`config.mk`:
```
export PLATFORM = asap7
export DESIGN_NAME = depacketer
export DESIGN_NICKNAME = d
export VERILOG_FILES = /design/src/rtl/stream_pkg.sv /design/src/rtl/unpacker_8to12.sv /design/src/rtl/depacketer.sv
export SDC_FILE = /design/constraint.sdc
export NUM_CORES = 1
export LEC_CHECK = 0
export BUFFER_PORTS_ARGS = -buffer_cell BUFx2_ASAP7_75t_R
export CORE_UTILIZATION = 55
export CORNER = BC
export CTS_CLUSTER_DIAMETER = 5
export DETAILED_ROUTE_END_ITERATION = 8
export PLACE_DENSITY = 0.79
export SYNTH_ARGS = -nofsm -noshare
export SYNTH_HDL_FRONTEND = slang
export SYNTH_SLANG_ARGS = --single-unit
```
`constraint.sdc`:
```
# times in ps, capacitances in fF
create_clock -name clk -period 369 [get_ports clk]
set_input_delay 73.8 -clock clk [delete_from_list [all_inputs] [get_ports clk]]
set_output_delay 73.8 -clock clk [all_outputs]
set_load 10 [all_outputs]
```
`src/rtl/stream_pkg.sv`:
```
// ============================================================================
// Module   : stream_pkg
// Brief    : Shared framing definitions for the packet stream (packer/depacketer).
// Revision : 1.0
// ============================================================================
`default_nettype none

package stream_pkg;

  localparam int BYTE_W   = 8;
  localparam int LEN_W    = 6;
  localparam int SAMPLE_W = 12;
  localparam int TYPE_MSB = 7;
  localparam int TYPE_LSB = 6;

  typedef enum logic [1:0] {
    PKT_SAMPLE = 2'b00,
    PKT_PPS    = 2'b01,
    PKT_RESP   = 2'b10,
    PKT_RSVD   = 2'b11
  } pkt_type_e;

  typedef enum logic [1:0] {
    ST_HDR     = 2'd0,
    ST_PAYLOAD = 2'd1,
    ST_CSUM    = 2'd2
  } dp_state_e;

  function automatic pkt_type_e hdr_type(input logic [BYTE_W-1:0] hdr);
    return pkt_type_e'(hdr[TYPE_MSB:TYPE_LSB]);
  endfunction

endpackage

`default_nettype wire

```
`src/rtl/unpacker_8to12.sv`:
```
// ============================================================================
// Module   : unpacker_8to12
// Brief    : Rebuilds 12-bit samples from a byte stream (3 bytes -> 2 samples).
// Revision : 1.0
// ============================================================================
`default_nettype none

module unpacker_8to12
  import stream_pkg::*;
(
  input  logic                clk,
  input  logic                reset,
  input  logic                in_valid_i,
  input  logic [BYTE_W-1:0]   in_data_i,
  output logic                out_valid_o,
  output logic [SAMPLE_W-1:0] out_data_o
);

  logic [1:0]          phase_q, phase_d;
  logic [BYTE_W-1:0]   hold_q, hold_d;
  logic                valid_q, valid_d;
  logic [SAMPLE_W-1:0] data_q, data_d;

  always_comb begin
    phase_d = phase_q;
    hold_d  = hold_q;
    valid_d = 1'b0;
    data_d  = data_q;
    if (in_valid_i) begin
      case (phase_q)
        2'd0: begin
          hold_d  = in_data_i;
          phase_d = 2'd1;
        end
        2'd1: begin
          valid_d = 1'b1;
          data_d  = {hold_q, in_data_i[7:4]};
          hold_d  = {4'h0, in_data_i[3:0]};
          phase_d = 2'd2;
        end
        default: begin
          valid_d = 1'b1;
          data_d  = {hold_q[3:0], in_data_i};
          phase_d = 2'd0;
        end
      endcase
    end
  end

  always_ff @(posedge clk) begin
    if (reset) begin
      phase_q <= 2'd0;
      hold_q  <= '0;
      valid_q <= 1'b0;
      data_q  <= '0;
    end else begin
      phase_q <= phase_d;
      hold_q  <= hold_d;
      valid_q <= valid_d;
      data_q  <= data_d;
    end
  end

  assign out_valid_o = valid_q;
  assign out_data_o  = data_q;

endmodule

`default_nettype wire

```
`src/rtl/depacketer.sv`:
```
// ============================================================================
// Module   : depacketer
// Brief    : Parses framed byte stream into sample / PPS / response streams.
//            Define DEPACKETER_CHECKSUM_EN for a trailing XOR checksum byte.
// Revision : 1.0
// ============================================================================
`default_nettype none

module depacketer
  import stream_pkg::*;
#(
  parameter int ERR_W = 8
) (
  input  logic                clk,
  input  logic                reset,
  input  logic                in_valid_i,
  input  logic [BYTE_W-1:0]   in_data_i,
  output logic                in_ack_o,
  output logic                sample_valid_o,
  output logic [SAMPLE_W-1:0] sample_data_o,
  output logic                pps_valid_o,
  output logic [BYTE_W-1:0]   pps_data_o,
  output logic                resp_valid_o,
  output logic [BYTE_W-1:0]   resp_data_o,
  output logic                pkt_done_o,
  output logic                err_o,
  output logic [ERR_W-1:0]    err_count_o
);

  dp_state_e          state_q, state_d;
  pkt_type_e          type_q, type_d;
  logic [LEN_W-1:0]   cnt_q, cnt_d;
  logic               pps_valid_q, pps_valid_d, resp_valid_q, resp_valid_d;
  logic [BYTE_W-1:0]  pps_data_q, pps_data_d, resp_data_q, resp_data_d;
  logic               done_q, done_d, err_q, err_d;
  logic [ERR_W-1:0]   err_cnt_q, err_cnt_d;
  logic               smp_push, acc;

  assign acc      = in_valid_i & ~reset;
  assign in_ack_o = acc;

`ifdef DEPACKETER_CHECKSUM_EN
  logic [BYTE_W-1:0] csum_q, csum_d;

  always_comb begin
    csum_d = csum_q;
    if (acc) begin
      if (state_q == ST_HDR)          csum_d = in_data_i;
      else if (state_q == ST_PAYLOAD) csum_d = csum_q ^ in_data_i;
    end
  end

  always_ff @(posedge clk) begin
    if (reset) csum_q <= '0;
    else       csum_q <= csum_d;
  end
`endif

  always_comb begin
    state_d      = state_q;
    type_d       = type_q;
    cnt_d        = cnt_q;
    pps_valid_d  = 1'b0;
    pps_data_d   = pps_data_q;
    resp_valid_d = 1'b0;
    resp_data_d  = resp_data_q;
    done_d       = 1'b0;
    err_d        = 1'b0;
    smp_push     = 1'b0;
    if (acc) begin
      case (state_q)
        ST_HDR: begin
          type_d  = hdr_type(in_data_i);
          cnt_d   = in_data_i[LEN_W-1:0];
          err_d   = (hdr_type(in_data_i) == PKT_RSVD);
          state_d = ST_PAYLOAD;
        end
        ST_PAYLOAD: begin
          // Reserved-type payload falls through every arm and is dropped.
          case (type_q)
            PKT_SAMPLE: smp_push = 1'b1;
            PKT_PPS: begin
              pps_valid_d = 1'b1;
              pps_data_d  = in_data_i;
            end
            PKT_RESP: begin
              resp_valid_d = 1'b1;
              resp_data_d  = in_data_i;
            end
            default: ;
          endcase
          if (cnt_q == '0) begin
`ifdef DEPACKETER_CHECKSUM_EN
            state_d = ST_CSUM;
`else
            state_d = ST_HDR;
            done_d  = 1'b1;
`endif
          end else begin
            cnt_d = cnt_q - 1'b1;
          end
        end
`ifdef DEPACKETER_CHECKSUM_EN
        ST_CSUM: begin
          err_d   = (csum_q != in_data_i);
          done_d  = 1'b1;
          state_d = ST_HDR;
        end
`endif
        default: state_d = ST_HDR;
      endcase
    end
    err_cnt_d = (err_d && (err_cnt_q != {ERR_W{1'b1}})) ? err_cnt_q + ERR_W'(1) : err_cnt_q;
  end

  always_ff @(posedge clk) begin
    if (reset) begin
      state_q      <= ST_HDR;
      type_q       <= PKT_SAMPLE;
      cnt_q        <= '0;
      pps_valid_q  <= 1'b0;
      pps_data_q   <= '0;
      resp_valid_q <= 1'b0;
      resp_data_q  <= '0;
      done_q       <= 1'b0;
      err_q        <= 1'b0;
      err_cnt_q    <= '0;
    end else begin
      state_q      <= state_d;
      type_q       <= type_d;
      cnt_q        <= cnt_d;
      pps_valid_q  <= pps_valid_d;
      pps_data_q   <= pps_data_d;
      resp_valid_q <= resp_valid_d;
      resp_data_q  <= resp_data_d;
      done_q       <= done_d;
      err_q        <= err_d;
      err_cnt_q    <= err_cnt_d;
    end
  end

  unpacker_8to12 u_unpack (
    .clk         (clk),
    .reset       (reset),
    .in_valid_i  (smp_push),
    .in_data_i   (in_data_i),
    .out_valid_o (sample_valid_o),
    .out_data_o  (sample_data_o)
  );

  assign pps_valid_o  = pps_valid_q;
  assign pps_data_o   = pps_data_q;
  assign resp_valid_o = resp_valid_q;
  assign resp_data_o  = resp_data_q;
  assign pkt_done_o   = done_q;
  assign err_o        = err_q;
  assign err_count_o  = err_cnt_q;

endmodule

`default_nettype wire

```
==> results of run 1 <==
==> kinds of logic after synthesis <==
group | synth area share
AOI/OAI and AO/OA | 0.240
buffers and inverters | 0.117
DFF | 0.420
and+or+nand+nor | 0.223
==> placed cells by master, fill, tap and decap left out, types with 2 or more instances in the layout <==
master                 n
AND3x1_ASAP7_75t_R    10
AND3x2_ASAP7_75t_R     3
AND2x2_ASAP7_75t_R     4
BUFx4f_ASAP7_75t_R     2
NAND3x1_ASAP7_75t_R    2
OR4x1_ASAP7_75t_R      9
BUFx24_ASAP7_75t_R     2
OR3x1_ASAP7_75t_R     10
NAND2x1_ASAP7_75t_R   25
INVx2_ASAP7_75t_R      6
AO21x1_ASAP7_75t_R    16
DFFHQNx1_ASAP7_75t_R  60
INVx3_ASAP7_75t_R      2
BUFx2_ASAP7_75t_R     61
AOI221x1_ASAP7_75t_R   2
OR5x1_ASAP7_75t_R      5
AOI211x1_ASAP7_75t_R   8
OA211x2_ASAP7_75t_R   40
AO31x2_ASAP7_75t_R     2
NOR2x1_ASAP7_75t_R     9
OA21x2_ASAP7_75t_R     4
AOI21x1_ASAP7_75t_R    5
OAI21x1_ASAP7_75t_R    5
INVx1_ASAP7_75t_R     54
AND4x1_ASAP7_75t_R     6
OR2x2_ASAP7_75t_R     12
==> final cells by class <==
cell class | instances | area, sq um | share of cell area
multi-input cells | 181 | 19.3 | 0.408
flip-flops and latches | 60 | 17.5 | 0.370
repair buffers | 53 | 3.88 | 0.0820
inverters | 61 | 2.80 | 0.0592
well taps | 62 | 1.81 | 0.0382
clock buffers | 13 | 1.76 | 0.0373
clock inverters | 3 | 0.248 | 0.00524
==> path summary, 6_finish.rpt <==
kind | start | endpoint | slack, ps | depth (start not counted)
hold reg to reg | err_count_o[7]$_SDFFE_PP0P_ | err_count_o[7]$_SDFFE_PP0P_ | 40 | 1
setup reg to reg | state_q[0]$_SDFFE_PP0P_ | u_unpack.out_data_o[7]$_SDFFE_PP0P_ | 129 | 4
hold / removal | err_count_o[7]$_SDFFE_PP0P_ | err_count_o[7]$_SDFFE_PP0P_ | 40 | 1
setup / recovery | reset | in_ack_o | 91 | 5
==> layer usage <==
metal	vias to the layer above	part of all wire
M1	1186	-
M2	1518	0.38
M3	189	0.46
M4	36	0.11
M5	0	0.045
M6	0	0
M7	-	0
==> through the flow <==
step	cell area [sq um]	utilization	power (mW)	instances
finish	47.3	0.654	0.539	433
global placement	45.3	0.626	0.327	417
floorplan	41.7	-	0.319	323
detailed placement	45.3	0.626	0.327	417
CTS	47.3	0.654	0.540	433
global route	47.3	0.654	0.552	433
==> flip-flops by register name, indices dropped and copies added, names as in the netlist, 2 cells and up <==
name                 count
u_unpack.out_data_o     12
err_count_o              8
pps_data_o               8
resp_data_o              8
u_unpack.hold_q          8
cnt_q                    6
type_q                   2
u_unpack.phase_q         2
==> power by group <==
group	total, mW	switching [mW]	internal, mW
combinational	0.0555	0.0337	0.0217
clock	0.222	0.0998	0.122
sequential	0.262	0.00908	0.253
==> impl_results.rst, run 1 <==
.. list-table::
   :header-rows: 1

   * - Metric
     - Value
   * - Clock Path Buffers
     - 2
   * - Core area
     - slightly above 70 sq um
   * - TritonCTS Sinks
     - 60
   * - Maximum clock rate
     - 3600 MHz
   * - Total detailed-routing wirelength
     - approximately 730 um
   * - Share of final-layout standard cells stronger than drive strength 1
     - 0.388
   * - Worst hold slack after final layout
     - 39.6 ps
   * - Sequential share of the synthesized area
     - 0.420
   * - Die Area
     - 115 sq um
   * - Count of antenna diodes in the layout
     - 0
   * - Largest incremental delay on the critical path
     - 44 ps
   * - Wire length per cell after detailed routing
     - 1.70 um
   * - Measured slew at the worst slew-check pin
     - 127 ps
   * - HPWL after detailed placement
     - 508 um
   * - Final critical path time including I/O delays and setup
     - about 280 ps
   * - Kind of end point of the critical path
     - primary output
   * - CTS tree
     - built
   * - Pre-CTS worst setup slack
     - around 90 ps
   * - Clk root buf
     - BUFx2_ASAP7_75t_R
   * - M4 usage
     - 0.0292
   * - Sum of M3 wire segment lengths after detailed routing
     - between 300 and 400 um
   * - GR Util All Layers
     - 0.0840
   * - Drt first pass iters
     - 4
   * - M2 wire length
     - 279 um
   * - Post-detailed-route count of antenna-violating nets
     - 0
   * - Cell family with the largest share of critical-path delay
     - buffers and inverters
   * - Number of endpoints failing setup at the final stage
     - 0
   * - Number of buffers added for setup after CTS
     - 0
   * - Number of placement rows
     - 31
   * - Area share of the leading cell type in the synthesized netlist
     - 0.420
   * - Width of the chip
     - 10.7 um
   * - Initial core utilization
     - 0.577
   * - Max IR drop VDD
     - 2.85 mV
   * - DR vias
     - 2929
   * - Static Leakage
     - just under 30 nW
   * - Count of buffers from port buffering
     - 52
   * - Result of the run
     - completed
   * - Final count of hold timing violations
     - 0
   * - Max-slew violation count
     - 0
   * - WL M4
     - 80 um
   * - Mapped Nets
     - approximately 330
   * - Top cell types by occurrence after synthesis
     - 60 x DFFHQNx1_ASAP7_75t_R, 54 x INVx1_ASAP7_75t_R, 40 x OA211x2_ASAP7_75t_R
   * - Count of distinct cell types in the synthesized netlist
     - 32
   * - P per Cell Area
     - 11400 nW/um^2
   * - CTS clock-pin slew for the worst setup and hold paths
     - 24 ps
   * - Setup_tns
     - 0 ps
   * - Seq cells post-synth
     - 60
   * - Maximum clock skew at final layout
     - ~3.7 ps
   * - GR M2 Demand/Resource
     - 0.182
   * - Final weighted congestion in routability-driven placement
     - ~0.54
   * - Cell with the biggest individual delay on the critical path
     - BUFx2_ASAP7_75t_R
   * - Count of yosys warnings during synthesis
     - 1
   * - Clock insertion delay at the later pin of the skew report
     - 45 ps
   * - Reported max-cap violation count
     - 0
   * - M3 track demand over resource
     - 0.160
   * - Number of DRC violations after detailed routing
     - 0
   * - DIE HEIGHT
     - 10.7 um
   * - Worst-path cell chain
     - BUFx2 -> INVx2 -> NAND2x1 -> INVx2 -> BUFx2
   * - Total congestion overflow after global routing
     - 0
   * - Wire length of the first global-routing pass
     - between 1000 and 1500 um
   * - Top post-synthesis cells by area
     - DFFHQNx1_ASAP7_75t_R 42%, OA211x2_ASAP7_75t_R 11%, INVx1_ASAP7_75t_R 5.7%
   * - Headroom to the max-slew limit
     - 0.603
   * - First-iteration detailed-routing DRC count
     - 54
   * - Vias in the first global route
     - about 2.7k
   * - Total number of H-tree levels
     - 3
   * - Post-synthesis cell area
     - 41.7 sq um
   * - Sum of buffers and inverters on the critical path
     - 4
   * - Cells resized by post-CTS repair
     - 0
   * - Busiest layer in global routing
     - M2
   * - Arrival time of the worst setup path
     - 204 ps
   * - Unrepaired setup endpoints after global routing
     - no
   * - Type of origin of the critical path
     - primary input
   * - FFs w/ async S/R, synth
     - 0
   * - Synthesized netlist cell count
     - 323
   * - Commonest register cell after synthesis
     - DFFHQNx1_ASAP7_75t_R
   * - Cell taking the most area after synthesis
     - DFFHQNx1_ASAP7_75t_R
   * - Clock buffer count from CTS
     - 9
   * - Number of nets at the end of the flow
     - 377
   * - Number of vias per cell
     - 6.76
   * - Fill cell count
     - 398
   * - Worst setup margin
     - between 90 and 100 ps
   * - Hold-fix buffers at CTS
     - 0
   * - Worst setup path class
     - in2out
   * - Path type of the worst min-delay path
     - reg2reg
   * - Biggest fanout along the worst timing path
     - 25
   * - WP data required
     - 295 ps
   * - Most numerous cell in the Yosys netlist
     - DFFHQNx1_ASAP7_75t_R
   * - Syn_area_per_cell
     - about 0.13 sq um
   * - Top Ports
     - 53
   * - Part of the cycle the worst path needs
     - 0.754
   * - Area added between synthesis and finish
     - 13.4%
   * - Largest net degree at the start of global routing
     - 42
No activity file was read; power rests on OpenSTA's default activity.
==> inputs of run 2 (changes only) <==
CORE_UTILIZATION = 51   (was 55)
PLACE_DENSITY = 0.77   (was 0.79)
clock period = 255 ps   (was 369 ps; I/O delays follow)
==> run 2 against run 1 <==
Wire length grew 5.3%. Largest cell class unchanged. Clock skew is essentially flat. Sequential share of layout area shrank 0.068 points. Register-to-register slack lost 76 ps. Via count grew 1.1%. Critical path depth is the same. Sequential power grew 44%. Clock power grew 12%. Combinational power grew 51%.
==> impl_results.rst, run 2 (synthesis results as in run 1) <==
.. list-table::
   :header-rows: 1

   * - Metric
     - Value
   * - Result of the run
     - completed
   * - Largest register FFs
     - 12
   * - Core area
     - 79.9 sq um
   * - Measured slew at the worst slew-check pin
     - 82.2 ps
   * - Most common cell after layout, fill and taps aside
     - BUFx2_ASAP7_75t_R
   * - Cell with the biggest individual delay on the critical path
     - NAND2x1_ASAP7_75t_R
   * - Area of combinational cells with multiple inputs
     - 19.3 sq um
   * - Number of endpoints failing setup at the final stage
     - 0
   * - Final weighted congestion in routability-driven placement
     - between 0.5 and 0.6
   * - DIE HEIGHT
     - 11.0 um
   * - Type of origin of the critical path
     - primary input
   * - Number of buffers added for setup after CTS
     - 0
   * - Max-slew violation count
     - 0
   * - Pre-CTS worst setup slack
     - 37.8 ps
   * - Drt first pass iters
     - 3
   * - CTS tree
     - built
   * - Path type of the worst min-delay path
     - in2reg
   * - Arrival time of the worst setup path
     - 167 ps
   * - Number of placement rows
     - 33
   * - Total detailed-routing wirelength
     - 773 um
   * - Kind of end point of the critical path
     - primary output
   * - Wire length of the first global-routing pass
     - between 1000 and 1500 um
   * - Biggest fanout along the worst timing path
     - 15
   * - Vias in the first global route
     - 2808
   * - First-iteration detailed-routing DRC count
     - 59
   * - Reported max-cap violation count
     - 0
   * - Worst hold slack after final layout
     - 28.6 ps
   * - Number of DRC violations after detailed routing
     - 0
   * - Sum of buffers and inverters on the critical path
     - 4
   * - HPWL after detailed placement
     - 546 um
   * - Total instance count after detailed placement
     - roughly 430
   * - Largest incremental delay on the critical path
     - 30 ps
   * - Initial core utilization
     - 0.522
   * - Clock buffer count from CTS
     - 9
   * - Maximum clock skew at final layout
     - 3.74 ps
   * - GR Util All Layers
     - 0.0806
   * - Setup_tns
     - 0 ps
   * - Clock Path Buffers
     - 2
   * - Highest-count cells in the layout ignoring fill and taps
     - 63 x BUFx2_ASAP7_75t_R, 60 x DFFHQNx1_ASAP7_75t_R, 54 x INVx1_ASAP7_75t_R, 40 x OA211x2_ASAP7_75t_R, 25 x NAND2x1_ASAP7_75t_R
   * - DR vias
     - around 3.0k
   * - Cell area after placement
     - 45.9 sq um
   * - Cell family with the largest share of critical-path delay
     - buffers and inverters
   * - Worst setup margin
     - 36.9 ps
   * - Wire length per cell after detailed routing
     - ~1.7 um
   * - Maximum clock rate
     - 4580 MHz
   * - Area added between synthesis and finish
     - 13.6%
   * - Critical R2R Launch
     - state_q[0]$_SDFFE_PP0P_
   * - Start point of the critical path
     - reset
   * - Sum of M3 wire segment lengths after detailed routing
     - ~360 um
   * - Die Area
     - 122 sq um
   * - Number of vias per cell
     - 6.70
   * - Cells resized by post-CTS repair
     - 0
   * - Count of antenna diodes in the layout
     - 0
   * - Final critical path time including I/O delays and setup
     - 218 ps
   * - Largest net degree at the start of global routing
     - 42
   * - Max IR drop VDD
     - 3.11 mV
   * - Part of the cycle the worst path needs
     - 0.855
   * - Final cell count without fillers
     - 442
   * - Clk root buf
     - BUFx2_ASAP7_75t_R
   * - Unrepaired setup endpoints after global routing
     - no
   * - Source of the worst hold timing path
     - reset
   * - Share of final-layout standard cells stronger than drive strength 1
     - 0.396
   * - Count of buffers from port buffering
     - 52
   * - P per Cell Area
     - approximately 15000 nW/um^2
   * - Total number of H-tree levels
     - 3
   * - CTS clock-pin slew for the worst setup and hold paths
     - 22 ps
   * - Width of the chip
     - between 10 and 15 um
   * - Worst setup path class
     - in2out
   * - TritonCTS Sinks
     - 60
   * - Top Ports
     - 53
   * - Number of nets at the end of the flow
     - 382
   * - Clock insertion delay at the later pin of the skew report
     - 45 ps
   * - Total non-filler cell area in the finished layout
     - 47.4 sq um
   * - Headroom to the max-slew limit
     - 0.743
   * - Worst-path cell chain
     - BUFx2 -> INVx2 -> NAND2x1 -> INVx2 -> BUFx2
   * - Hold-fix buffers at CTS
     - 0
   * - WP data required
     - 204 ps
   * - Total congestion overflow after global routing
     - 0
   * - Static Leakage
     - 29.3 nW
   * - Area used by sequential logic in the layout
     - 17.5 sq um
   * - Top routing layer in use
     - M5
   * - Post-detailed-route count of antenna-violating nets
     - 0
   * - Fill cell count
     - 433
   * - Final count of hold timing violations
     - 0
   * - WL M4
     - ~80 um
   * - M2 wire length
     - between 300 and 400 um
run 2: power breakdown:
part | internal [mW] | leakage, nW | switching (mW)
clock network | 0.115 | 1.08 | 0.133
logic | 0.0326 | 18.3 | 0.0513
registers | 0.366 | 9.86 | 0.0116
total | 0.514 | 29.3 | 0.196
run 2: worst paths after layout:
kind	end	slack [ps]	depth (start not counted)
max reg2reg	pps_data_o[4]$_SDFFE_PP0P_	52	4
max	in_ack_o	37	5
min	cnt_q[1]$_SDFFE_PP0P_	29	2
min reg2reg	err_count_o[7]$_SDFFE_PP0P_	40	1
run 2: routing by layer:
| metal | vias up | global-route usage |
|---|---|---|
| M4 | 37 | 0.0348 |
| M7 | - | 0 |
| M6 | 0 | 0 |
| M5 | 0 | 0.0345 |
| M2 | 1546 | 0.180 |
| M1 | 1196 | - |
| M3 | 181 | 0.148 |
run 2: final cells by class:
cell class | count | area share
well taps | 66 | 0.0406
clock buffers | 13 | 0.0268
multi-input cells | 181 | 0.407
repair buffers | 58 | 0.0923
inverters | 61 | 0.0591
clock inverters | 3 | 0.00462
flip-flops and latches | 60 | 0.369
run 2: metrics by stage:
step           power (mW)   util
2_1_floorplan       0.462      -
3_3_place_gp        0.475  0.575
3_5_place_dp        0.475  0.575
4_1_cts             0.711  0.593
5_1_grt             0.726  0.593
6_report            0.710  0.593
==> inputs of run 3 (changes only) <==
CORE_UTILIZATION = 55   (was 51)
PLACE_DENSITY = 0.79   (was 0.77)
clock period = 276 ps   (was 255 ps; I/O delays follow)
==> run 3 against run 2 <==
First-iteration DRC count is 54% higher. Critical endpoint unchanged. Core utilization is 6.1 points higher. Cell area is 0.12% lower. Via count is 2.0% lower. Combinational power is 8.1% lower. Global-route usage is 0.65 points higher. Non-clock buffer count is 1 lower. Sequential share of layout area hardly changed. Worst setup slack better by 20 ps. Largest cell class unchanged.
==> impl_results.rst, run 3 (synthesis results as in run 1) <==
.. list-table::
   :header-rows: 1

   * - Metric
     - Value
   * - Largest register FFs
     - 12
   * - Final weighted congestion in routability-driven placement
     - 0.546
   * - Result of the run
     - completed
   * - M4 usage
     - 0.0386
   * - Setup_tns
     - 0 ps
   * - Initial core utilization
     - 0.577
   * - Core area
     - 72.3 sq um
   * - Unrepaired setup endpoints after global routing
     - no
   * - WP data required
     - 221 ps
   * - Wire length per cell after detailed routing
     - 1.72 um
   * - Biggest fanout along the worst timing path
     - 11
   * - Number of placement rows
     - 31
   * - Vias in the first global route
     - around 2.9k
   * - Die Area
     - 115 sq um
   * - Kind of end point of the critical path
     - primary output
   * - Highest-count cells in the layout ignoring fill and taps
     - 61 x BUFx2_ASAP7_75t_R, 60 x DFFHQNx1_ASAP7_75t_R, 54 x INVx1_ASAP7_75t_R, 40 x OA211x2_ASAP7_75t_R, 25 x NAND2x1_ASAP7_75t_R
   * - Width of the chip
     - 10.7 um
   * - Reported max-cap violation count
     - 0
   * - Clock group share of total power
     - 0.370
   * - Most common cell after layout, fill and taps aside
     - BUFx2_ASAP7_75t_R
   * - Worst setup path class
     - in2out
   * - DR vias
     - between 2k and 3k
   * - DIE HEIGHT
     - between 10 and 15 um
   * - Sequential group share of total power
     - 0.516
   * - Wire length of the first global-routing pass
     - ~1300 um
   * - Count of antenna diodes in the layout
     - 0
   * - Comb power frac
     - 0.114
   * - Busiest layer in global routing
     - M2
   * - M3 track demand over resource
     - 0.165
   * - Sum of internal, switching and leakage power
     - 0.676 mW
   * - R2R Setup Slk
     - ~63 ps
   * - Fill cell count
     - 410
   * - Number of buffers added for setup after CTS
     - 0
   * - Net switching fraction of the power
     - 0.297
   * - Cell area after placement
     - between 40 and 50 sq um
   * - Measured slew at the worst slew-check pin
     - ~77 ps
   * - Maximum clock rate
     - 4560 MHz
   * - First-iteration detailed-routing DRC count
     - 91
   * - Static Leakage
     - around 29 nW
   * - Cell family with the largest share of critical-path delay
     - buffers and inverters
   * - Final count of hold timing violations
     - 0
   * - Clock buffer count from CTS
     - 9
   * - Part of the cycle the worst path needs
     - 0.795
   * - Count of buffers from port buffering
     - 52
   * - Worst-path cell chain
     - BUFx2 -> INVx2 -> NAND2x1 -> INVx2 -> BUFx2
   * - HPWL after detailed placement
     - 536 um
   * - TritonCTS Sinks
     - 60
   * - GR Util All Layers
     - 0.0871
   * - Hold-fix buffers at CTS
     - 0
   * - Clock Path Buffers
     - 2
   * - Maximum clock skew at final layout
     - 3.47 ps
   * - Number of DRC violations after detailed routing
     - 0
   * - Share of final-layout standard cells stronger than drive strength 1
     - 0.395
   * - Total congestion overflow after global routing
     - 0
   * - Path type of the worst min-delay path
     - in2reg
   * - Core occupancy in the finished layout
     - 0.654
   * - Area added between synthesis and finish
     - 13.5%
   * - Post-detailed-route count of antenna-violating nets
     - 0
   * - Headroom to the max-slew limit
     - 0.758
   * - Type of origin of the critical path
     - primary input
   * - Total non-filler cell area in the finished layout
     - 47.3 sq um
   * - Number of nets at the end of the flow
     - 381
   * - CTS tree
     - built
   * - Cell with the biggest individual delay on the critical path
     - NAND2x1_ASAP7_75t_R
   * - Clock insertion delay at the later pin of the skew report
     - 46 ps
   * - Total detailed-routing wirelength
     - 751 um
   * - Cells resized by post-CTS repair
     - 0
   * - Max IR drop VDD
     - 3.85 mV
   * - Max-slew violation count
     - 0
   * - Number of vias per cell
     - 6.64
   * - Total number of H-tree levels
     - 3
   * - Net switching component of the power
     - 0.201 mW
   * - Largest incremental delay on the critical path
     - 29 ps
   * - Largest net degree at the start of global routing
     - 42
   * - Sum of buffers and inverters on the critical path
     - 4
   * - Drt first pass iters
     - 3
   * - P per Cell Area
     - 14300 nW/um^2
   * - Cell Int Power
     - roughly 0.48 mW
   * - Worst hold slack after final layout
     - 27.8 ps
   * - Clk root buf
     - BUFx2_ASAP7_75t_R
   * - Final critical path time including I/O delays and setup
     - 219 ps
   * - CTS clock-pin slew for the worst setup and hold paths
     - 26 ps
   * - GR M2 Demand/Resource
     - 0.193
   * - Arrival time of the worst setup path
     - 164 ps
   * - Number of endpoints failing setup at the final stage
     - 0
   * - Top Ports
     - 53
[run 3: cell count changes in the layout (fill, tap and decap cells not counted)]
cell	before	now
BUFx12_ASAP7_75t_R	2	0
BUFx2_ASAP7_75t_R	63	61
BUFx24_ASAP7_75t_R	0	1
BUFx3_ASAP7_75t_R	5	4
INVx5_ASAP7_75t_R	0	2
INVx6_ASAP7_75t_R	0	1
[run 3: power groups by stage]
| stage | clock network [mW] | registers [mW] | logic [mW] |
|---|---|---|---|
| after floorplan | 0 | 0.359 | 0.0680 |
| after global placement | 0 | 0.362 | 0.0764 |
| after detailed placement | 0 | 0.362 | 0.0769 |
| after CTS | 0.251 | 0.349 | 0.0771 |
| after global routing | 0.262 | 0.350 | 0.0806 |
| final | 0.250 | 0.349 | 0.0771 |
[run 3: path summary, 6_finish.rpt]
path / cells past startpoint / start / endpoint
worst max register to register: 4 / u_unpack.phase_q[1]$_SDFFE_PP0P_ / u_unpack.out_data_o[4]$_SDFFE_PP0P_
worst max-delay path: 5 / reset / in_ack_o
worst min-delay path: 2 / reset / err_count_o[7]$_SDFFE_PP0P_
worst min register to register: 1 / err_count_o[7]$_SDFFE_PP0P_ / err_count_o[7]$_SDFFE_PP0P_
[run 3: routing by layer]
layer / up-vias / wire, um
M1: 1194 / -
M2: 1532 / 291
M3: 142 / 352
M4: 32 / 79
M5: 0 / 28
M6: 0 / 0
M7: - / 0
[run 3: layout make-up]
type | instances | area [sq um] | share of cell area
tap | 62 | 1.81 | 0.0382
multi-input combinational | 181 | 19.3 | 0.408
clock inverter | 6 | 0.539 | 0.0114
sequential | 60 | 17.5 | 0.370
clock buffer | 10 | 1.09 | 0.0231
inverter | 61 | 2.80 | 0.0591
timing repair buffer | 57 | 4.29 | 0.0906
[run 3: worst reg2reg max path, stage delays in order, from the launching register on]
cell	delay [ps]
DFFHQNx1_ASAP7_75t_R	70
AND2x2_ASAP7_75t_R	29
OR4x1_ASAP7_75t_R	54
BUFx3_ASAP7_75t_R	34
AOI211x1_ASAP7_75t_R	13
[run 3: through the flow]
stage                     setup slack, ps  instances
after floorplan                      83.6        323
after detailed placement             51.3        421
final                                56.6        437
after global routing                 50.0        437
after CTS                            56.5        437
after global placement               55.1        421
